Note: the PDK is modified. The flow below ran on ASAP7 with modified .lib files, in which the cells' delays, pin capacitances and power were randomly rescaled. The results are therefore not those of the original ASAP7. The other PDK files (.lef, .gds, wire RC) are unchanged.

==> src/rtl/muldiv_if.sv <==
// muldiv_if: request and writeback bundle for muldiv_unit.
//   master : issuing stage (drives valid_in/funct3/op_a/op_b/rd_in,
//            observes ready_in/busy and the writeback port)
//   slave  : muldiv_unit
//   valid_in/ready_in : request handshake, accept when both high
//   funct3            : RV32M operation select
//   op_a/op_b         : rs1/rs2 values
//   rd_in             : destination register
//   busy              : unit is not idle
//   wb_we/wb_rd/wb_wd : one-cycle writeback to the register file
interface muldiv_if #(
    parameter int XLEN = 32
);
    logic            valid_in;
    logic            ready_in;
    logic [2:0]      funct3;
    logic [XLEN-1:0] op_a;
    logic [XLEN-1:0] op_b;
    logic [4:0]      rd_in;
    logic            busy;
    logic            wb_we;
    logic [4:0]      wb_rd;
    logic [XLEN-1:0] wb_wd;

    modport master (
        output valid_in, funct3, op_a, op_b, rd_in,
        input  ready_in, busy, wb_we, wb_rd, wb_wd
    );

    modport slave (
        input  valid_in, funct3, op_a, op_b, rd_in,
        output ready_in, busy, wb_we, wb_rd, wb_wd
    );
endinterface

==> src/rtl/muldiv_unit.sv <==
// muldiv_unit: iterative RV32M multiply/divide unit. One operation at a
// time; 32 shift-add or restoring-divide iterations on operand magnitudes,
// then a sign/special-case fixup, then a one-cycle writeback pulse.
// Ports:
//   clk  : rising-edge clock
//   rst  : synchronous active-high reset
//   bus  : muldiv_if.slave (request handshake, operands, writeback)
// Build option: MULDIV_EARLY_OUT_EN - divide-by-zero, signed overflow and
//   zero operands go straight to DONE on accept (1-cycle latency).
//
// state | meaning
// IDLE  | waiting for a request, ready_in high
// CALC  | 32 iterations, count 0..31
// FIX   | apply signs / special cases, load writeback data
// DONE  | wb_we pulse (unless rd==0)
module muldiv_unit #(
    parameter int XLEN = 32
) (
    input  logic     clk,
    input  logic     rst,
    muldiv_if.slave  bus
);
    typedef enum logic [1:0] {IDLE, CALC, FIX, DONE} state_t;

    localparam logic [2:0] F_MUL    = 3'b000;
    localparam logic [2:0] F_MULH   = 3'b001;
    localparam logic [2:0] F_MULHSU = 3'b010;
    localparam logic [2:0] F_MULHU  = 3'b011;
    localparam logic [2:0] F_DIV    = 3'b100;
    localparam logic [2:0] F_DIVU   = 3'b101;
    localparam logic [2:0] F_REM    = 3'b110;
    localparam logic [2:0] F_REMU   = 3'b111;

    localparam logic [XLEN-1:0] ALL_ONES = '1;
    localparam logic [XLEN-1:0] INT_MIN  = {1'b1, {(XLEN-1){1'b0}}};

    state_t          state, state_nxt;
    logic [4:0]      count;
    logic [2:0]      f3_q;
    logic [4:0]      rd_q;
    logic            sign_a, sign_b, div_zero, div_ovf;
    logic [XLEN-1:0] a_raw, opnd, acc_hi, acc_lo;

    logic            accept;
    logic            sgn_a_in, sgn_b_in, dz_in, ovf_in;
    logic [XLEN-1:0] abs_a, abs_b;
    logic            early_go;
    logic [XLEN-1:0] early_res;

    logic [XLEN:0]   mul_sum;
    logic [XLEN:0]   div_shift;
    logic            div_ge;
    logic [XLEN-1:0] div_sub;
    logic [2*XLEN-1:0] prod, prod_fix;
    logic [XLEN-1:0] quo_fix, rem_fix, res;

    assign accept   = bus.valid_in && bus.ready_in;
    assign sgn_a_in = bus.op_a[XLEN-1] && (bus.funct3 == F_MULH || bus.funct3 == F_MULHSU ||
                                           bus.funct3 == F_DIV  || bus.funct3 == F_REM);
    assign sgn_b_in = bus.op_b[XLEN-1] && (bus.funct3 == F_MULH || bus.funct3 == F_DIV ||
                                           bus.funct3 == F_REM);
    assign abs_a    = sgn_a_in ? -bus.op_a : bus.op_a;
    assign abs_b    = sgn_b_in ? -bus.op_b : bus.op_b;
    assign dz_in    = bus.funct3[2] && (bus.op_b == '0);
    assign ovf_in   = (bus.funct3 == F_DIV || bus.funct3 == F_REM) &&
                      (bus.op_a == INT_MIN) && (bus.op_b == ALL_ONES);

`ifdef MULDIV_EARLY_OUT_EN
    // A zero operand gives 0 for every op except the divide-by-zero cases,
    // which take priority.
    assign early_go = dz_in || ovf_in || (bus.op_a == '0) || (bus.op_b == '0);
    always_comb begin
        early_res = '0;
        if (dz_in)
            early_res = bus.funct3[1] ? bus.op_a : ALL_ONES;
        else if (ovf_in)
            early_res = bus.funct3[1] ? '0 : INT_MIN;
    end
`else
    assign early_go  = 1'b0;
    assign early_res = '0;
`endif

    // Shift-add: low half starts as the multiplier and shifts out as the
    // product's low half shifts in.
    assign mul_sum   = {1'b0, acc_hi} + (acc_lo[0] ? {1'b0, opnd} : '0);
    // Restoring divide: the partial remainder is always below the divisor,
    // so a 32-bit difference is exact whenever the subtraction is taken.
    assign div_shift = {acc_hi, acc_lo[XLEN-1]};
    assign div_ge    = div_shift >= {1'b0, opnd};
    assign div_sub   = div_shift[XLEN-1:0] - opnd;

    assign prod     = {acc_hi, acc_lo};
    assign prod_fix = (sign_a ^ sign_b) ? -prod : prod;
    assign quo_fix  = (sign_a ^ sign_b) ? -acc_lo : acc_lo;
    assign rem_fix  = sign_a ? -acc_hi : acc_hi;

    always_comb begin
        res = '0;
        case (f3_q)
            F_MUL:                      res = prod_fix[XLEN-1:0];
            F_MULH, F_MULHSU, F_MULHU:  res = prod_fix[2*XLEN-1:XLEN];
            F_DIV, F_DIVU:              res = div_zero ? ALL_ONES : (div_ovf ? INT_MIN : quo_fix);
            F_REM, F_REMU:              res = div_zero ? a_raw : (div_ovf ? '0 : rem_fix);
            default:                    res = '0;
        endcase
    end

    always_ff @(posedge clk) begin
        if (rst)
            state <= IDLE;
        else
            state <= state_nxt;
    end

    always_comb begin
        state_nxt = state;
        case (state)
            IDLE: if (accept) state_nxt = early_go ? DONE : CALC;
            CALC: if (count == 5'd31) state_nxt = FIX;
            FIX:  state_nxt = DONE;
            DONE: state_nxt = IDLE;
            default: state_nxt = IDLE;
        endcase
    end

    always_comb begin
        bus.busy     = (state != IDLE);
        bus.ready_in = (state == IDLE) && !rst;
    end

    always_ff @(posedge clk) begin
        if (rst) begin
            count      <= '0;
            f3_q       <= '0;
            rd_q       <= '0;
            sign_a     <= 1'b0;
            sign_b     <= 1'b0;
            div_zero   <= 1'b0;
            div_ovf    <= 1'b0;
            a_raw      <= '0;
            opnd       <= '0;
            acc_hi     <= '0;
            acc_lo     <= '0;
            bus.wb_we  <= 1'b0;
            bus.wb_rd  <= '0;
            bus.wb_wd  <= '0;
        end else begin
            bus.wb_we <= 1'b0;
            case (state)
                IDLE: if (accept) begin
                    f3_q     <= bus.funct3;
                    rd_q     <= bus.rd_in;
                    sign_a   <= sgn_a_in;
                    sign_b   <= sgn_b_in;
                    div_zero <= dz_in;
                    div_ovf  <= ovf_in;
                    a_raw    <= bus.op_a;
                    count    <= '0;
                    acc_hi   <= '0;
                    if (bus.funct3[2]) begin
                        acc_lo <= abs_a;
                        opnd   <= abs_b;
                    end else begin
                        acc_lo <= abs_b;
                        opnd   <= abs_a;
                    end
                    if (early_go) begin
                        bus.wb_we <= (bus.rd_in != '0);
                        bus.wb_rd <= bus.rd_in;
                        bus.wb_wd <= early_res;
                    end
                end
                CALC: begin
                    count <= count + 5'd1;
                    if (f3_q[2]) begin
                        acc_hi <= div_ge ? div_sub : div_shift[XLEN-1:0];
                        acc_lo <= {acc_lo[XLEN-2:0], div_ge};
                    end else begin
                        acc_hi <= mul_sum[XLEN:1];
                        acc_lo <= {mul_sum[0], acc_lo[XLEN-1:1]};
                    end
                end
                FIX: begin
                    bus.wb_we <= (rd_q != '0);
                    bus.wb_rd <= rd_q;
                    bus.wb_wd <= res;
                end
                default: ;
            endcase
        end
    end
endmodule

==> src/flat_wrapper.sv <==
// flat-port wrapper written by rule: the top's interface ports become plain ports
module muldiv_unit_flat 
#(
    parameter int XLEN = 32
)
  (clk, rst, bus_valid_in, bus_funct3, bus_op_a, bus_op_b, bus_rd_in, bus_ready_in, bus_busy, bus_wb_we, bus_wb_rd, bus_wb_wd);
  muldiv_if #(.XLEN(XLEN)) bus_i ();
  input  logic clk;
  input  logic rst;
  input wire logic [$bits(bus_i.valid_in)-1:0] bus_valid_in;
  input wire logic [$bits(bus_i.funct3)-1:0] bus_funct3;
  input wire logic [$bits(bus_i.op_a)-1:0] bus_op_a;
  input wire logic [$bits(bus_i.op_b)-1:0] bus_op_b;
  input wire logic [$bits(bus_i.rd_in)-1:0] bus_rd_in;
  output wire logic [$bits(bus_i.ready_in)-1:0] bus_ready_in;
  output wire logic [$bits(bus_i.busy)-1:0] bus_busy;
  output wire logic [$bits(bus_i.wb_we)-1:0] bus_wb_we;
  output wire logic [$bits(bus_i.wb_rd)-1:0] bus_wb_rd;
  output wire logic [$bits(bus_i.wb_wd)-1:0] bus_wb_wd;
  assign bus_i.valid_in = bus_valid_in;
  assign bus_i.funct3 = bus_funct3;
  assign bus_i.op_a = bus_op_a;
  assign bus_i.op_b = bus_op_b;
  assign bus_i.rd_in = bus_rd_in;
  assign bus_ready_in = bus_i.ready_in;
  assign bus_busy = bus_i.busy;
  assign bus_wb_we = bus_i.wb_we;
  assign bus_wb_rd = bus_i.wb_rd;
  assign bus_wb_wd = bus_i.wb_wd;
  muldiv_unit #(.XLEN(XLEN)) u_core (.clk(clk), .rst(rst), .bus(bus_i));
endmodule
==> config.mk <==
export PLATFORM = asap7
export DESIGN_NAME = muldiv_unit_flat
export DESIGN_NICKNAME = d
export VERILOG_FILES = /design/src/rtl/muldiv_if.sv /design/src/rtl/muldiv_unit.sv /design/src/flat_wrapper.sv
export SDC_FILE = /design/constraint.sdc
export NUM_CORES = 1
export LEC_CHECK = 0
export BC_NLDM_LIB_FILES = /design/modified/asap7sc7p5t_AO_RVT_FF_nldm_211120.lib /design/modified/asap7sc7p5t_INVBUF_RVT_FF_nldm_220122.lib /design/modified/asap7sc7p5t_OA_RVT_FF_nldm_211120.lib /design/modified/asap7sc7p5t_SIMPLE_RVT_FF_nldm_211120.lib /design/modified/asap7sc7p5t_SEQ_RVT_FF_nldm_220123.lib
export BUFFER_PORTS_ARGS = -buffer_cell BUFx2_ASAP7_75t_R
export CORE_ASPECT_RATIO = 0.5
export CORE_UTILIZATION = 30
export CORNER = BC
export DETAILED_ROUTE_END_ITERATION = 12
export PLACE_DENSITY = 0.49
export SYNTH_ARGS = -nofsm -noshare
export SYNTH_HDL_FRONTEND = slang
export SYNTH_SLANG_ARGS = --single-unit
==> constraint.sdc <==
# times in ps, capacitances in fF
create_clock -name clk -period 295 [get_ports clk]
set_clock_uncertainty 10 [all_clocks]
set_input_delay 0 -clock clk [delete_from_list [all_inputs] [get_ports clk]]
set_output_delay 0 -clock clk [all_outputs]
set_load 2 [all_outputs]
==> asap7_excerpts/config.mk <==
# Excerpt of asap7/config.mk
# A value set with ?= is a default, which the design's own settings replace.
export DONT_USE_CELLS          = *x1p*_ASAP7* *xp*_ASAP7*
export DONT_USE_CELLS          += SDF* ICG*
export MIN_ROUTING_LAYER       ?= M2
export MIN_CLK_ROUTING_LAYER   ?= M4
export MAX_ROUTING_LAYER       ?= M7
==> asap7_excerpts/tech.lef <==
# Excerpt of asap7/lef/asap7_tech_1x_201209.lef
LAYER M2
  TYPE ROUTING ;
  DIRECTION HORIZONTAL ;
  WIDTH 0.018 ;
  PITCH 0.045 0.036 ;
END M2
LAYER M3
  TYPE ROUTING ;
  DIRECTION VERTICAL ;
  PITCH 0.036 ;
  WIDTH 0.018 ;
END M3
LAYER M4
  TYPE ROUTING ;
  DIRECTION HORIZONTAL ;
  PITCH 0.048 ;
  WIDTH 0.024 ;
END M4
LAYER M5
  TYPE ROUTING ;
  DIRECTION VERTICAL ;
  PITCH 0.048 ;
  WIDTH 0.024 ;
END M5
LAYER M6
  TYPE ROUTING ;
  DIRECTION HORIZONTAL ;
  PITCH 0.064 ;
  WIDTH 0.032 ;
END M6
LAYER M7
  TYPE ROUTING ;
  DIRECTION VERTICAL ;
  PITCH 0.064 ;
  WIDTH 0.032 ;
  TYPE ROUTING ;
  DIRECTION VERTICAL ;
END M7
# Excerpt of asap7/lef/asap7sc7p5t_28_R_1x_220121a.lef
SITE asap7sc7p5t
  CLASS CORE ;
  SIZE 0.054 BY 0.270 ;
END asap7sc7p5t
==> asap7_excerpts/setRC.tcl <==
# Excerpt of asap7/setRC.tcl
# kohm/um and fF/um, for estimates until the routed wires are extracted.
set_layer_rc -layer M2 -resistance 4.62311E-02 -capacitance 1.84542E-01
set_layer_rc -layer M3 -resistance 3.63251E-02 -capacitance 1.53955E-01
set_layer_rc -layer M4 -resistance 2.03083E-02 -capacitance 1.89434E-01
set_layer_rc -layer M5 -resistance 1.93005E-02 -capacitance 1.71593E-01
set_layer_rc -layer M6 -resistance 1.18619E-02 -capacitance 1.76146E-01
set_layer_rc -layer M7 -resistance 1.25311E-02 -capacitance 1.47030E-01
set_wire_rc -signal -resistance 3.23151E-02 -capacitance 1.73323E-01
set_wire_rc -clock -resistance 5.13971E-02 -capacitance 1.44549E-01
==> asap7_excerpts/modified/cells.lib <==
/* modified .lib (not the original values) */
/* An excerpt, not the whole library; the values are the modified ones that the flow read. It holds,
   for a selection of cell families, the type with the most instances after synthesis of run 1. It
   also covers part of the worst setup path after layout of run 1. Delay tables are given for some
   arcs of that path, cut to the rows and columns near its slews and loads. Where several tables fit
   an arc's edges, the slowest sets its delay; tables that set no delay on this path are left out.
   Further tables are examples, with their first few index points only. Units and nominal
   conditions, the same in each file, are given once. Everything else is left out. */
/* /design/modified/asap7sc7p5t_AO_RVT_FF_nldm_211120.lib (modified) */
library (asap7sc7p5t_AO_RVT_FF_nldm_211120) {
  delay_model : table_lookup;
  capacitive_load_unit (1,ff);
  leakage_power_unit : "1pW";
  time_unit : "1ps";
  voltage_unit : "1V";
  nom_voltage : 0.77;
  lu_table_template (delay_template_7x7_x1) {
    variable_1 : input_net_transition;
    variable_2 : total_output_net_capacitance;
  }
  cell (AO21x1_ASAP7_75t_R) {
    area : 0.08748;
    leakage_power () {
      value : 121.382;
    }
    pin (Y) {
      direction : output;
      function : "(A1 * A2) + (B)";
      timing () {
        related_pin : "A2";
        timing_sense : positive_unate;
        timing_type : combinational;
        cell_fall (delay_template_7x7_x1) {
          index_1 ("5, 10");
          index_2 ("0.72, 1.44, 2.88");
          values ( \
            "8.24751, 9.57157, 11.8738", \
            "9.08583, 10.4048, 12.6998" \
          );
        }
      }
    }
    pin (A1) {
      direction : input;
      capacitance : 0.638608;
      rise_capacitance : 0.638608;
      fall_capacitance : 0.629945;
    }
    pin (A2) {
      direction : input;
      capacitance : 0.653198;
      rise_capacitance : 0.653198;
      fall_capacitance : 0.653021;
    }
    pin (B) {
      direction : input;
      capacitance : 0.653497;
      rise_capacitance : 0.645623;
      fall_capacitance : 0.653497;
    }
  }
}
/* /design/modified/asap7sc7p5t_INVBUF_RVT_FF_nldm_220122.lib (modified) */
library (asap7sc7p5t_INVBUF_RVT_FF_nldm_211120) {
  lu_table_template (delay_template_7x7_x1) {
    variable_1 : input_net_transition;
    variable_2 : total_output_net_capacitance;
  }
  cell (BUFx2_ASAP7_75t_R) {
    area : 0.0729;
    leakage_power () {
      value : 139.166;
    }
    pin (Y) {
      direction : output;
      function : "A";
    }
    pin (A) {
      direction : input;
      capacitance : 0.403929;
      rise_capacitance : 0.403929;
      fall_capacitance : 0.403694;
    }
  }
  cell (BUFx3_ASAP7_75t_R) {
    area : 0.08748;
    pin (Y) {
      direction : output;
      function : "A";
      timing () {
        related_pin : "A";
        timing_sense : positive_unate;
        timing_type : combinational;
        cell_rise (delay_template_7x7_x1) {
          index_1 ("5, 10");
          index_2 ("5.76, 11.52");
          values ( \
            "8.56931, 11.3861", \
            "9.36213, 12.1749" \
          );
        }
      }
    }
    pin (A) {
      direction : input;
      capacitance : 0.485459;
      rise_capacitance : 0.485356;
      fall_capacitance : 0.485459;
    }
  }
  cell (INVx1_ASAP7_75t_R) {
    area : 0.04374;
    leakage_power () {
      value : 65.2324;
    }
    pin (Y) {
      direction : output;
      function : "!A";
      timing () {
        related_pin : "A";
        timing_sense : negative_unate;
        timing_type : combinational;
        cell_rise (delay_template_7x7_x1) {
          index_1 ("5, 10");
          index_2 ("0.72, 1.44");
          values ( \
            "4.47881, 6.18182", \
            "5.75337, 7.632" \
          );
        }
      }
    }
    pin (A) {
      direction : input;
      capacitance : 0.676879;
      rise_capacitance : 0.676841;
      fall_capacitance : 0.676879;
    }
  }
}
/* /design/modified/asap7sc7p5t_OA_RVT_FF_nldm_211120.lib (modified) */
library (asap7sc7p5t_OA_RVT_FF_nldm_211120) {
  lu_table_template (delay_template_7x7_x1) {
    variable_1 : input_net_transition;
    variable_2 : total_output_net_capacitance;
  }
  power_lut_template (power_template_7x7_x1) {
    variable_1 : input_transition_time;
    variable_2 : total_output_net_capacitance;
  }
  cell (OA211x2_ASAP7_75t_R) {
    area : 0.11664;
    leakage_power () {
      value : 285.662;
    }
    pin (Y) {
      direction : output;
      function : "(A1 * B * C) + (A2 * B * C)";
      timing () {
        related_pin : "B";
        timing_sense : positive_unate;
        timing_type : combinational;
        when : "(A1 * A2 * C)";
        cell_fall (delay_template_7x7_x1) {
          index_1 ("5, 10, 20");
          index_2 ("1.44, 2.88, 5.76");
          values ( \
            "14.8311, 16.5009, 19.1533", \
            "15.7496, 17.4175, 20.0759", \
            "17.5637, 19.2339, 21.8934" \
          );
        }
      }
      internal_power () {
        related_pin : "C";
        when : "(!A1 * A2 * B)";
        rise_power (power_template_7x7_x1) {
          index_1 ("5, 10");
          index_2 ("1.44, 2.88, 5.76");
          values ( \
            "0.399087, 0.40952, 0.425578", \
            "0.395386, 0.405466, 0.421662" \
          );
        }
      }
    }
    pin (A1) {
      direction : input;
      capacitance : 0.551989;
      rise_capacitance : 0.547372;
      fall_capacitance : 0.551989;
    }
    pin (A2) {
      direction : input;
      capacitance : 0.581827;
      rise_capacitance : 0.581468;
      fall_capacitance : 0.581827;
    }
    pin (B) {
      direction : input;
      capacitance : 0.445757;
      rise_capacitance : 0.445757;
      fall_capacitance : 0.438897;
    }
    pin (C) {
      direction : input;
      capacitance : 0.456206;
      rise_capacitance : 0.456206;
      fall_capacitance : 0.447925;
    }
  }
}
/* /design/modified/asap7sc7p5t_SIMPLE_RVT_FF_nldm_211120.lib (modified) */
library (asap7sc7p5t_SIMPLE_RVT_FF_nldm_250407) {
  lu_table_template (delay_template_7x7) {
    variable_1 : input_net_transition;
    variable_2 : total_output_net_capacitance;
  }
  power_lut_template (power_template_7x7) {
    variable_1 : input_transition_time;
    variable_2 : total_output_net_capacitance;
  }
  cell (AND2x2_ASAP7_75t_R) {
    area : 0.08748;
    cell_leakage_power : 202.885;
    leakage_power () {
      value : 202.885;
    }
    pin (Y) {
      direction : output;
      function : "(A * B)";
    }
    pin (A) {
      direction : input;
      capacitance : 0.486353;
      rise_capacitance : 0.486353;
      fall_capacitance : 0.476643;
    }
    pin (B) {
      direction : input;
      capacitance : 0.496229;
      rise_capacitance : 0.49548;
      fall_capacitance : 0.496229;
    }
  }
  cell (AND5x1_ASAP7_75t_R) {
    area : 0.11664;
    pin (Y) {
      direction : output;
      function : "(A * B * C * D * E)";
      timing () {
        related_pin : "C";
        timing_sense : positive_unate;
        timing_type : combinational;
        cell_rise (delay_template_7x7) {
          index_1 ("20, 40, 80");
          index_2 ("5.76, 11.52, 23.04");
          values ( \
            "32.8858, 44.6616, 67.2232", \
            "34.9972, 46.8128, 69.3825", \
            "38.0926, 50.0859, 72.7842" \
          );
        }
      }
    }
    pin (A) {
      direction : input;
      capacitance : 0.486572;
      rise_capacitance : 0.484966;
      fall_capacitance : 0.486572;
    }
    pin (B) {
      direction : input;
      capacitance : 0.448094;
      rise_capacitance : 0.448094;
      fall_capacitance : 0.439381;
    }
    pin (C) {
      direction : input;
      capacitance : 0.446878;
      rise_capacitance : 0.446878;
      fall_capacitance : 0.437389;
    }
    pin (D) {
      direction : input;
      capacitance : 0.446601;
      rise_capacitance : 0.446601;
      fall_capacitance : 0.436592;
    }
    pin (E) {
      direction : input;
      capacitance : 0.481948;
      rise_capacitance : 0.481948;
      fall_capacitance : 0.471191;
    }
  }
  cell (MAJx2_ASAP7_75t_R) {
    area : 0.13122;
    cell_leakage_power : 229.023;
    leakage_power () {
      value : 229.023;
    }
    pin (Y) {
      direction : output;
      function : "(A * B) + (A * C) + (B * C)";
      timing () {
        related_pin : "A";
        timing_sense : positive_unate;
        timing_type : combinational;
        cell_rise (delay_template_7x7) {
          index_1 ("5, 10, 20");
          index_2 ("1.44, 2.88, 5.76");
          values ( \
            "12.5593, 14.5024, 17.8265", \
            "13.6509, 15.591, 18.907", \
            "15.8102, 17.7445, 21.0527" \
          );
        }
      }
    }
    pin (A) {
      direction : input;
      capacitance : 0.600681;
      rise_capacitance : 0.600681;
      fall_capacitance : 0.600403;
    }
    pin (B) {
      direction : input;
      capacitance : 1.13814;
      rise_capacitance : 1.12808;
      fall_capacitance : 1.13814;
    }
    pin (C) {
      direction : input;
      capacitance : 0.980125;
      rise_capacitance : 0.977804;
      fall_capacitance : 0.980125;
    }
  }
  cell (NAND2x1_ASAP7_75t_R) {
    area : 0.08748;
    cell_leakage_power : 117.567;
    leakage_power () {
      value : 117.567;
    }
    pin (Y) {
      direction : output;
      function : "(!A) + (!B)";
      timing () {
        related_pin : "A";
        timing_sense : negative_unate;
        timing_type : combinational;
        cell_rise (delay_template_7x7) {
          index_1 ("5, 10");
          index_2 ("0.72, 1.44");
          values ( \
            "5.9713, 7.51304", \
            "7.23336, 8.78431" \
          );
        }
      }
    }
    pin (A) {
      direction : input;
      capacitance : 0.917133;
      rise_capacitance : 0.917133;
      fall_capacitance : 0.888513;
    }
    pin (B) {
      direction : input;
      capacitance : 0.918467;
      rise_capacitance : 0.917099;
      fall_capacitance : 0.918467;
    }
  }
  cell (NOR2x1_ASAP7_75t_R) {
    area : 0.08748;
    cell_leakage_power : 98.6267;
    leakage_power () {
      value : 98.6267;
    }
    pin (Y) {
      direction : output;
      function : "(!A * !B)";
      timing () {
        related_pin : "A";
        timing_sense : negative_unate;
        timing_type : combinational;
        cell_rise (delay_template_7x7) {
          index_1 ("5, 10, 20");
          index_2 ("0.72, 1.44, 2.88");
          values ( \
            "3.36357, 4.30004, 6.13166", \
            "3.96774, 4.9341, 6.77489", \
            "4.74611, 5.89828, 7.94368" \
          );
        }
      }
    }
    pin (A) {
      direction : input;
      capacitance : 0.740819;
      rise_capacitance : 0.71587;
      fall_capacitance : 0.740819;
    }
    pin (B) {
      direction : input;
      capacitance : 0.750849;
      rise_capacitance : 0.750849;
      fall_capacitance : 0.749516;
    }
  }
  cell (OR3x1_ASAP7_75t_R) {
    area : 0.08748;
    cell_leakage_power : 160.175;
    leakage_power () {
      value : 160.175;
    }
    pin (Y) {
      direction : output;
      function : "(A) + (B) + (C)";
      timing () {
        related_pin : "B";
        timing_sense : positive_unate;
        timing_type : combinational;
        cell_fall (delay_template_7x7) {
          index_1 ("5, 10, 20");
          index_2 ("0.72, 1.44, 2.88");
          values ( \
            "12.6832, 14.3757, 17.1862", \
            "13.3814, 15.0695, 17.8766", \
            "14.8334, 16.5201, 19.3332" \
          );
        }
      }
    }
    pin (A) {
      direction : input;
      capacitance : 0.679843;
      rise_capacitance : 0.679843;
      fall_capacitance : 0.678566;
    }
    pin (B) {
      direction : input;
      capacitance : 0.637714;
      rise_capacitance : 0.625518;
      fall_capacitance : 0.637714;
    }
    pin (C) {
      direction : input;
      capacitance : 0.672119;
      rise_capacitance : 0.65849;
      fall_capacitance : 0.672119;
    }
  }
  cell (XNOR2x2_ASAP7_75t_R) {
    area : 0.16038;
    cell_leakage_power : 398.262;
    leakage_power () {
      value : 398.262;
    }
    pin (Y) {
      direction : output;
      function : "(A * B) + (!A * !B)";
      timing () {
        related_pin : "B";
        timing_sense : negative_unate;
        timing_type : combinational;
        when : "!A";
        cell_fall (delay_template_7x7) {
          index_1 ("5, 10, 20");
          index_2 ("1.44, 2.88");
          values ( \
            "15.7184, 17.379", \
            "16.4865, 18.1438", \
            "17.7091, 19.3672" \
          );
        }
      }
      internal_power () {
        related_pin : "B";
        rise_power (power_template_7x7) {
          index_1 ("5, 10, 20");
          index_2 ("1.44, 2.88");
          values ( \
            "1.3197, 1.34052", \
            "1.30709, 1.32667", \
            "1.29945, 1.31942" \
          );
        }
      }
    }
    pin (A) {
      direction : input;
      capacitance : 1.07142;
      rise_capacitance : 1.06507;
      fall_capacitance : 1.07142;
    }
    pin (B) {
      direction : input;
      capacitance : 1.0042;
      rise_capacitance : 1.0042;
      fall_capacitance : 0.909035;
    }
  }
}
/* /design/modified/asap7sc7p5t_SEQ_RVT_FF_nldm_220123.lib (modified) */
library (asap7sc7p5t_SEQ_RVT_FF_nldm_220123) {
  lu_table_template (delay_template_7x7) {
    variable_1 : input_net_transition;
    variable_2 : total_output_net_capacitance;
  }
  power_lut_template (passive_power_template_7x1) {
    variable_1 : input_transition_time;
  }
  cell (DFFHQNx1_ASAP7_75t_R) {
    area : 0.2916;
    leakage_power () {
      value : 304.41;
    }
    pin (QN) {
      direction : output;
      function : "IQN";
      timing () {
        related_pin : "CLK";
        timing_sense : non_unate;
        timing_type : rising_edge;
        cell_rise (delay_template_7x7) {
          index_1 ("5, 10, 20");
          index_2 ("5.76, 11.52, 23.04");
          values ( \
            "28.9237, 37.8604, 54.8879", \
            "29.7972, 38.7412, 55.7623", \
            "31.2417, 40.1776, 57.204" \
          );
        }
      }
    }
    pin (CLK) {
      direction : input;
      capacitance : 0.428048;
      rise_capacitance : 0.424308;
      fall_capacitance : 0.428048;
      internal_power () {
        when : "(!D * !QN)";
        fall_power (passive_power_template_7x1) {
          index_1 ("5, 10, 20");
          values ( \
            "1.2117, 1.20192, 1.19321" \
          );
        }
      }
    }
    pin (D) {
      direction : input;
      capacitance : 0.509507;
      rise_capacitance : 0.509507;
      fall_capacitance : 0.50779;
    }
    ff (IQN,IQNN) {
      clocked_on : "CLK";
      next_state : "!D";
    }
  }
}
Results with the modified .lib:
The excerpt's cells in the synthesized netlist of run 1

Instances and area:

| cell type        | number | total area (um2) |
|---|---|---|
| XNOR2x2          | 239    | 38.331 |
| BUFx2            | 226    | 16.475 |
| AO21x1           | 216    | 18.896 |
| DFFHQNx1         | 185    | 53.946 |
| OA211x2          | 168    | 19.596 |
| AND2x2           | 166    | 14.522 |
| INVx1            | 155    | 6.780 |
| NAND2x1          | 147    | 12.860 |
| NOR2x1           | 102    | 8.923 |
| OR3x1            | 80     | 6.998 |
| MAJx2            | 27     | 3.543 |
| AND5x1           | 26     | 3.033 |
| BUFx3            | 5      | 0.437 |
| other types (33) | 707    | 86.401 |
| total            | 2449   | 290.740 |

Worst setup path after layout of run 1, arc by arc

With extracted wires. A load is pins plus wire; the timer also models wire resistance, so a delay can differ from the table's value at that load.

Path kind: reg-to-reg
Launch clock arrival: 28.1 ps

Arc by arc:

| cell type | arc     | edge in and out | input wire delay (ps) | input transition (ps) | load (fF) | arc delay (ps) |
|---|---|---|---|---|---|---|
| DFFHQNx1  | CLK->QN | rise->rise      | 0.0                   | 8.2                   | 10.81     | 36.4 |
| AND5x1    | C->Y    | rise->rise      | 1.7                   | 42.4                  | 0.52      | 24.4 |
| BUFx3     | A->Y    | rise->rise      | 0.0                   | 8.6                   | 10.98     | 9.2 |
| AND5x1    | B->Y    | rise->rise      | 3.6                   | 18.4                  | 4.94      | 30.0 |
| AND3x1    | C->Y    | rise->rise      | 0.6                   | 27.9                  | 2.24      | 18.3 |
| AND5x1    | E->Y    | rise->rise      | 0.2                   | 14.0                  | 3.01      | 27.0 |
| AO21x1    | A2->Y   | rise->rise      | 0.5                   | 19.4                  | 1.20      | 10.5 |
| XNOR2x2   | B->Y    | rise->fall      | 0.1                   | 6.9                   | 0.83      | 15.3 |
| AO21x1    | A2->Y   | fall->fall      | 0.1                   | 4.9                   | 0.80      | 8.3 |
| OR3x1     | B->Y    | fall->fall      | 0.1                   | 5.4                   | 0.89      | 13.1 |
| AO221x1   | A2->Y   | fall->fall      | 0.1                   | 6.2                   | 0.47      | 12.5 |
| OA211x2   | B->Y    | fall->fall      | 0.0                   | 5.6                   | 0.55      | 13.9 |

Arrival time: 254.1 ps
Required time: 306.8 ps
Setup slack: 52.6 ps

Results with the modified .lib:
==> impl_results.md, run 1 <==
* DPL Wire Length at 7.68 mm
* Yosys warns at 1
* Maximum clock rate at 4130 MHz
* Max incr delay on CP at ~36 ps
* Final hold viol count at 0
* Tmin final at roughly 240 ps
* Syn Inst Count at 2,449
* Pre-CTS WS at 57.6 ps
* Highest metal used: M5
* Syn Nets at 2,526
* H-tree depth at 4
* Routed M3 length at a little under 5 mm
* Max-cap viol count at 0
* Adder-cell share of the synthesized area at under 10%
* WL/cell at approximately 3.6 um
* Post-cts repair resize count at 0
* Die ar. at 0.00111 mm^2
* Predominant post-synthesis flop cell: DFFHQNx1
* M4 Routed Length at around 1.1 mm
* CTS tree: built
* Initial Util at 30.2%
* I/O pins at approximately 120
* CP cell instances: AND5x1, BUFx3, AND5x1, AND3x1, AND5x1, AO21x1, XNOR2x2, AO21x1, OR3x1, AO221x1, OA211x2
* Clock Latency Late Sink at 29 ps
* Fillers at 4,647
* Power per cell area at 18,400 mW/mm^2
* Final Worst Setup Slack at ~53 ps
* Share of layout cells above drive strength 1 at roughly half
* Syn avg cell area at 0.119 um^2
* Core ar. at 961 um^2
* Reg clk slew, reported paths at ~8 ps
* Antenna Cells at 0
* Period utilization at 82.2%
* DIE HEIGHT at between 20 and 25 um
* Setup TNS Final at 0 ps
* Via-to-Cell Ratio at approximately 9
* Area Overhead vs Synth at 11.8%
* Most used cell, CP: AND5x1
* Gp weighted congestion at between 0.6 and 0.7
* Compound-Gate Fraction of Synth Area at 32.7%
* Worst Path Max Fanout at 12
* Critical path arrival at around 250 ps
* Power Total at between 5000 and 6000 uW
* Placed Cells incl. Taps at about 2,600
* Slew of the pin with the lowest slew margin at between 200 and 300 ps
* Post-synthesis sequential area ratio at between 10% and 20%
* Post-route ant nets at 0
* Clk sinks at around 190
* Grt ovf at 0
* Setup CP Type: register to register
* Hold buffer count at cts at 310
* CP endpoint kind: register
* M2 wire length at ~4.3 mm
* First-pass GRT wire length at about 15 mm
* Worst Hold Slack at approximately 1.8 ps
* Area occupied by multi-input gates at around 210 um^2
* Maximum VDD drop at approximately 7000 uV
* Vias in the first global route at approximately 22,000
* Setup Buffers After CTS at 0
* Slew headroom at 10.8%
* Hold WC Path Type: input port to register
* Drt total wl at approximately 11 mm
* Die width at ~46 um
* Yosys reg bits at around 190
* Total CTS buffers at 17
* Port bufs at approximately 110
* Mapped Area at between 200 and 300 um^2
* P_leak at between 0.4 and 0.5 uW
* Setup violations, final at 0
* Final #Nets at roughly 2,800
* Combinational family with the most area after synthesis: compound AO/OA/AOI/OAI gates
* Tot GR Track Use at 11.1%
* Vias post-DR at around 26,000
* Clock Path Buffers at 2
* CP bufs+invs at 1
* RSZ-0062 raised after global routing: no
* Yosys cell types at between 40 and 50
* Row cnt at 81
* Final std cells w/o fill at roughly 3,000
* Drt drc at 0
* Simple-gate share of the synthesized area at 22.8%
* Slew Limit Fails at 0
* Root buf cell: BUFx16f
* Asr flop ratio synth at 0%
* Reg area at ~54 um^2
* Largest delay share family, worst path: simple AND/OR/NAND/NOR gates
* Status: complete, no violations
* CP max-delay cell: DFFHQNx1
* CP Launch Type: register
* Required time worst endpoint at roughly 300 ps
* DR iter-0 viols at 632
* Xor/xnor share of the synthesized area at between 15 and 20%
* Pre-Repair DR Iteration Count at 4
* Largest net degree at the start of global routing at 92
sequential cells by signal (all words and copies together) (netlist names):
name and cells:
u_core.acc_lo 32, u_core.state 2, u_core.a_raw 32, u_core.sign_a 1
u_core.bus.wb_we 1, u_core.acc_hi 32, u_core.rd_q 5, u_core.bus.wb_wd 32
u_core.f3_q 3, u_core.div_ovf 1, u_core.div_zero 1, u_core.sign_b 1
u_core.bus.wb_rd 5, u_core.count 5, u_core.opnd 32
synthesized netlist by cell type (42+ instances only):
master	instances	area share (%)
OAI21x1	71	2.8
OR2x2	51	1.5
XOR2x2	57	3.1
OR3x1	80	2.4
NAND2x1	147	4.4
AO21x1	216	6.5
OAI22x1	42	2.1
INVx1	155	2.3
NOR2x1	102	3.1
XNOR2x2	239	13
BUFx2	226	5.7
AND2x2	166	5.0
AO32x1	45	1.8
OA211x2	168	6.7
AND4x1	53	1.9
AND3x1	72	2.2
OA21x2	130	4.6
DFFHQNx1	185	19
AO221x1	49	2.5
worst paths after layout:
check | start | end | slack [ps] | cells past startpoint
setup / recovery | u_core.acc_hi[2] | u_core.bus.wb_wd[28] | 53 | 11
hold / removal | bus_op_b[20] | u_core.opnd[20] | 2 | 6
setup reg to reg | u_core.acc_hi[2] | u_core.bus.wb_wd[28] | 53 | 11
hold reg to reg | u_core.bus.wb_wd[13] | u_core.bus.wb_wd[13] | 12 | 1
routing by layer:
metal / vias up / GRT usage [%]
M1: 9230 / -
M5: 0 / 1.97
M2: 14800 / 26.5
M4: 221 / 3.69
M6: 0 / 0
M3: 1696 / 21.7
M7: - / 0
cell type report:
class | instances | area share [%]
Clock inverter | 11 | 0.525
Clock buffer | 21 | 2.59
Sequential cell | 185 | 16.6
Tap cell | 203 | 1.82
Timing Repair Buffer | 471 | 10.9
Inverter | 156 | 2.10
Multi-Input combinational cell | 1874 | 65.5
per-stage QoR:
step / cell area, um^2 / utilization [%]
floorplan: 291 / -
global placement: 292 / 30.4
detailed placement: 292 / 30.4
CTS: 325 / 33.8
global route: 325 / 33.8
finish: 325 / 33.8
report_power, final:
| group | total (uW) | internal [uW] | switching, uW |
|---|---|---|---|
| logic | 2550 | 1460 | 1100 |
| registers | 2010 | 1850 | 159 |
| clock network | 1410 | 964 | 442 |
worst register-to-register path, delay by kind of cell, from the launching register on:
| family | cells | stage delay, ps |
|---|---|---|
| AND/OR/NAND/NOR | 5 | 119 |
| flip-flops | 1 | 36 |
| AO/OA/AOI/OAI | 4 | 46 |
| XOR/XNOR | 1 | 15 |
| buffers and inverters | 1 | 9 |
placed cells by master, fill, tap and decap left out, drive strengths merged, types with 6 or more instances in the layout:
| cell type | count |
|---|---|
| OAI21 | 71 |
| AO21 | 216 |
| OR2 | 51 |
| DFFHQN | 185 |
| NOR2 | 102 |
| OAI22 | 42 |
| OR5 | 7 |
| AO32 | 45 |
| MAJ | 27 |
| OA211 | 168 |
| BUF | 492 |
| OA31 | 6 |
| INV | 165 |
| AO222 | 6 |
| OA21 | 130 |
| XNOR2 | 239 |
| AOI211 | 25 |
| NAND2 | 147 |
| AND5 | 26 |
| AO221 | 49 |
| AO31 | 6 |
| AO22 | 16 |
| AND2 | 166 |
| OA222 | 8 |
| OR3 | 85 |
| AND3 | 72 |
| AND4 | 53 |
| OR4 | 11 |
| XOR2 | 57 |
| AOI21 | 19 |
kinds of logic (layout without fill, tap and decap cells):
group,Yosys count,in the layout
AOI/OAI and AO/OA,822,822
xor gates and xnor gates,296,296
adders and majority gates,29,29
buffers and inverters,390,659
DFF,185,185
and+or+nand+nor,727,727
(Power assumes the default switching activity.)
==> inputs of run 2 (changes only) <==
ABC_AREA = 1   (was not set)
clock period = 225 ps   (was 295 ps; I/O delays follow)
Results with the modified .lib:
==> impl_results.md, run 2 <==
* Final std cells w/o fill at 4,250
* M4 Routed Length at roughly 1.2 mm
* Share of layout cells above drive strength 1 at between 30% and 40%
* I/O pins at around 120
* Root buf cell: BUFx16f
* WL/cell at 3.02 um
* RSZ-0062 raised after global routing: no
* M2 wire length at between 5 and 6 mm
* Predominant post-synthesis flop cell: DFFHQNx1
* H-tree depth at 4
* CP cell instances: INVx1, NOR2x1, AND3x1, BUFx2, NOR2x1, NOR2x1, INVx1, BUFx6f, AO21x1, AOI21x1, BUFx2
* Required time worst endpoint at about 240 ps
* Area Overhead vs Synth at 13.9%
* DIE HEIGHT at 26.9 um
* Largest cells by area after synthesis: NOR2x1 (24%), DFFHQNx1 (15%), NOR3x1 (9.6%)
* Top-area cell type share of the netlist area at around 24%
* Critical path arrival at roughly 220 ps
* Max-cap viol count at 0
* Clk sinks at 185
* Finished Core Util at 34.7%
* Max incr delay on CP at between 20 and 25 ps
* Mapped Area at 372 um^2
* Asr flop ratio synth at 0%
* Worst Path Max Fanout at 40
* Hold WC Path Type: input port to register
* Yosys warns at 1
* Drt drc at 0
* Setup CP Type: register to register
* Post-route ant nets at 0
* Syn avg cell area at roughly 0.11 um^2
* M3 usage at about a fifth
* Most common cell after layout, fill and taps aside: NOR2x1
* Row cnt at 91
* CTS tree: built
* Status: complete, no violations
* Clock Latency Late Sink at between 30 and 40 ps
* Gp weighted congestion at 0.619
* DPL Wire Length at ~10 mm
* Pre-Repair DR Iteration Count at 4
* Design area at between 400 and 500 um^2
* Tmin final at around 210 ps
* Yosys cell types at 45
* Die ar. at 0.00139 mm^2
* Clock Path Buffers at 2
* CP endpoint kind: register
* Placed Cells incl. Taps at approximately 3,700
* Commonest cells post-synth: NOR2x1 (1,039), INVx1 (401), AO21x1 (227)
* Via-to-Cell Ratio at between 7 and 8
* GR M2 Demand/Resource at ~27%
* Syn Inst Count at 3,478
* Most used cell, CP: NOR2x1
* Busiest grt layer: M2
* Post-cts repair resize count at 0
* Port bufs at about 110
* Largest net degree at the start of global routing at between 90 and 100
* Antenna Cells at 0
* First-pass GRT wire length at about 18 mm
* Setup Buffers After CTS at 0
* Slew headroom at less than 1%
* Vias in the first global route at between 20,000 and 30,000
* Die width at roughly 52 um
* Final hold viol count at 0
* Yosys reg bits at roughly 190
* Reg clk slew, reported paths at approximately 7.3 ps
* GR Util M4 at about 2.9%
* P_leak at 0.539 uW
* Drt total wl at 12.8 mm
* Hold buffer count at cts at roughly 540
* Worst Hold Depth at 9
* Cell taking the most area after synthesis: NOR2x1
* Total CTS buffers at 17
* Final #Nets at about 4,100
* Vias post-DR at 31,900
* CP Launch Type: register
* Tot GR Track Use at 10.9%
* Syn Nets at between 3,000 and 4,000
* CP max-delay cell: DFFHQNx1
* DR iter-0 viols at 477
* Period utilization at 91.6%
* R2R depth at 11
* Commonest non-fill, non-tap cells in the layout: NOR2x1 (1,039), BUFx2 (660), INVx1 (400), AO21x1 (227), NOR3x1 (223)
* Maximum clock rate at about 4900 MHz
* Grt ovf at 0
* Routed M3 length at ~6 mm
* Cell with the most instances after synthesis: NOR2x1
* Maximum VDD drop at 11,200 uV
* Setup TNS Final at 0 ps
* Slew of the pin with the lowest slew margin at 318 ps
* Fillers at a little over 6,000
* DP Area at approximately 370 um^2
* Slew Limit Fails at 0
* Post-synthesis sequential area ratio at 14.5%
* Power per cell area at around 33,000 mW/mm^2
* Power Total at between 10,000 and 15,000 uW
* Core ar. at approximately 0.0012 mm^2
* Setup violations, final at 0
* Initial Util at between 30% and 40%
-- run 2: changes by cell type in the layout (fill, tap and decap cells not counted), moves of 171 or more --
cell,change
NOR3x1,+219
AOI21x1,+171
XNOR2x2,-225
BUFx2,+235
NOR2x1,+937
INVx1,+245
-- run 2: power by group --
| group | switching, uW | internal, uW |
|---|---|---|
| Clock | 603 | 1150 |
| Sequential | 413 | 2940 |
| Combinational | 4680 | 4330 |
-- run 2: logic make-up after synthesis --
logic type | after synthesis | synth area share (%)
compound gates | 768 | 22.2
xor+xnor | 105 | 4.61
fa+ha+maj | 3 | 0.145
buf+inv | 675 | 10.9
flops | 185 | 14.5
simple gates | 1742 | 47.6
-- run 2: path summary, 6_finish.rpt --
check | start | to | slack [ps]
max | u_core.state[0] | u_core.acc_lo[1] | 19
min | bus_op_b[25] | u_core.opnd[25] | 2
max reg2reg | u_core.state[0] | u_core.acc_lo[1] | 19
min reg2reg | u_core.a_raw[1] | u_core.a_raw[1] | 10
-- run 2: area by class of cell --
type	instances	area (um^2)	share of cell area, %
clock inverter	15	2.49	0.589
multi-input combinational	2618	277	65.4
clock buffer	17	7.32	1.73
inverter	457	21.0	4.95
sequential	185	53.9	12.7
timing repair buffer	730	54.9	13.0
tap	228	6.65	1.57
-- run 2: through the flow --
stage	worst slack, ps	hold WS (ps)
6_report	18.9	1.60
2_1_floorplan	71.2	-7.70
4_1_cts	32.2	0.0131
5_1_grt	18.1	0.275
3_3_place_gp	36.8	-1.69
3_5_place_dp	38.4	-1.53
-- run 2: per-layer routing --
layer / part of all wire, % / up-vias
M7: 0 / -
M6: 0 / 0
M5: 1.9 / 0
M4: 9.4 / 176
M3: 47 / 1804
M2: 42 / 17900
M1: - / 12000
-- run 2: critical path: cells and delay by family, from the launching register on --
kind | cells | cell delay, ps
AOI/OAI and AO/OA | 2 | 25
buffers and inverters | 5 | 55
DFF | 1 | 23
and+or+nand+nor | 4 | 46
==> inputs of run 3 (changes only) <==
CELL_PAD_IN_SITES_DETAIL_PLACEMENT = 0   (was not set)
CELL_PAD_IN_SITES_GLOBAL_PLACEMENT = 1   (was not set)
PLACE_DENSITY = 0.58   (was 0.49)
Results with the modified .lib:
==> impl_results.md, run 3 (same netlist as run 2, synthesis figures left out) <==
* Status: complete, but fails checks
* Failing checks: slew limit
* Final hold viol count at 0
* Tmin final at 199 ps
* Port bufs at 114
* Most common cell after layout, fill and taps aside: NOR2x1
* Maximum clock rate at 5040 MHz
* Post-cts repair resize count at 0
* RSZ-0062 raised after global routing: no
* Setup CP Type: register to register
* Finished Core Util at between 30 and 40%
* DIE HEIGHT at about 27 um
* Setup TNS Final at 0 ps
* WL/cell at 3.06 um
* M2 wire length at between 5 and 6 mm
* Pre-Repair DR Iteration Count at 4
* Post-route ant nets at 0
* CP Launch Type: register
* Worst r2r src: u_core.f3_q[2]
* Area Overhead vs Synth at 12.3%
* Total CTS buffers at 17
* Setup Buffers After CTS at 0
* Final #Nets at ~4,000
* Die width at 51.8 um
* Slew Limit Fails at 22
* Most used cell, CP: NOR2x1
* Slew headroom at -5.07%
* Initial Util at 30.4%
* R2R depth at 7
* Core ar. at between 0.001 and 0.0015 mm^2
* Period utilization at approximately nine tenths
* Drt total wl at 12.8 mm
* M4 Routed Length at ~920 um
* Drt drc at 0
* Maximum VDD drop at between 10,000 and 15,000 uV
* Routed M3 length at around 6 mm
* Worst R2R End: u_core.acc_hi[31]
* CP max-delay cell: OR4x1
* Antenna Cells at 0
* Slew of the pin with the lowest slew margin at 336 ps
* Power per cell area at 33,500 mW/mm^2
* Tot GR Track Use at around 11%
* Via-to-Cell Ratio at around 7.5
* DPL Wire Length at around 10 mm
* Commonest non-fill, non-tap cells in the layout: NOR2x1 (1,039), BUFx2 (583), INVx1 (400), AO21x1 (227), NOR3x1 (223)
* CP endpoint kind: register
* Gp weighted congestion at ~0.63
* First-pass GRT wire length at approximately 18 mm
* CTS tree: built
* I/O pins at 115
* Flop2flop setup slack at around 26 ps
* Clock Path Buffers at 2
* Die ar. at about 0.0014 mm^2
* Vias post-DR at 31,200
* Share of layout cells above drive strength 1 at 29.1%
* Vias in the first global route at between 20,000 and 30,000
* Clk sinks at around 190
* Row cnt at 91
* Required time worst endpoint at 237 ps
* Hold WC Path Type: input port to register
* Max incr delay on CP at ~36 ps
* CP cell instances: INVx4, BUFx6f, OR4x1, OAI21x1, NOR2x1, NOR2x1, NOR2x2
* Fillers at roughly 6,100
* H-tree depth at 4
* Worst Path Max Fanout at 70
* Reg clk slew, reported paths at about 6.6 ps
* Hold worst-path end: u_core.opnd[26]
* Critical path arrival at ~210 ps
* DR iter-0 viols at roughly 430
* P_leak at 0.531 uW
* Setup violations, final at 0
* Largest net degree at the start of global routing at between 80 and 90
* Grt ovf at 0
* Largest delay share family, worst path: simple AND/OR/NAND/NOR gates
* Clock Latency Late Sink at 38 ps
* Root buf cell: BUFx16f
* Beginning of the worst hold path: bus_op_b[18]
* Max-cap viol count at 0
* Worst Hold Depth at 10
* CP bufs+invs at 2
[run 3: per-layer routing]
layer  vias to the layer above  GRT usage [%]  part of all wire (%)
M1                       11900              -                     -
M2                       17600           27.9                    45
M3                        1604           20.9                    46
M4                         158           2.16                   7.2
M5                           0           1.45                   1.5
M6                           0              0                     0
M7                           -              0                     0
[run 3: per-stage QoR]
step	cell area, um^2	hold WS (ps)	instances	total power [uW]	setup slack [ps]
final	418	0.795	4172	14000	26.4
after global routing	418	0.0101	4172	14400	22.2
after CTS	416	0.0787	4148	13900	34.8
after detailed placement	373	-1.59	3671	11800	36.4
after global placement	373	-1.66	3671	11800	37.8
after floorplan	372	-7.70	3478	10900	71.2
[run 3: repair_timing]
item                                    in CTS  in global routing
endpoints found under the setup margin       0                  0
hold endpoints to repair                   128                 23
hold buffers                               445                 24
[run 3: worst reg2reg max path: stages (launching register included)]
cell      delay [ps]
DFFHQNx1          26
INVx4              7
BUFx6f            13
OR4x1            116
OAI21x1            6
NOR2x1             4
NOR2x1             4
NOR2x2             3
[run 3: final cells by class]
type | count | area [um^2] | share of cell area (%)
Multi-Input combinational cell | 2618 | 277 | 66.4
Sequential cell | 185 | 53.9 | 12.9
Timing Repair Buffer | 652 | 48.9 | 11.7
Inverter | 457 | 21.0 | 5.02
Clock buffer | 19 | 7.57 | 1.81
Tap cell | 228 | 6.65 | 1.59
Clock inverter | 13 | 2.33 | 0.559
[run 3: where the power goes]
group          leakage, uW  total (uW)  internal [uW]  switching [uW]
Combinational        0.455        8870           4200            4670
Clock               0.0150        1740           1160             578
Sequential          0.0610        3370           2940             425
Total                0.531       14000           8300            5670
[run 3: worst max-delay path by stage]
stage | startpoint | end | slack [ps] | cells after the start
global route | u_core.state[0] | u_core.opnd[25] | 22 | 10
CTS | u_core.acc_hi[6] | u_core.acc_hi[15] | 35 | 19
floorplan | u_core.acc_lo[0] | u_core.acc_hi[17] | 71 | 20
detailed placement | u_core.acc_hi[6] | u_core.acc_hi[15] | 36 | 19
global placement | u_core.acc_hi[6] | u_core.acc_hi[15] | 38 | 19
finish | u_core.f3_q[2] | u_core.acc_hi[31] | 26 | 7
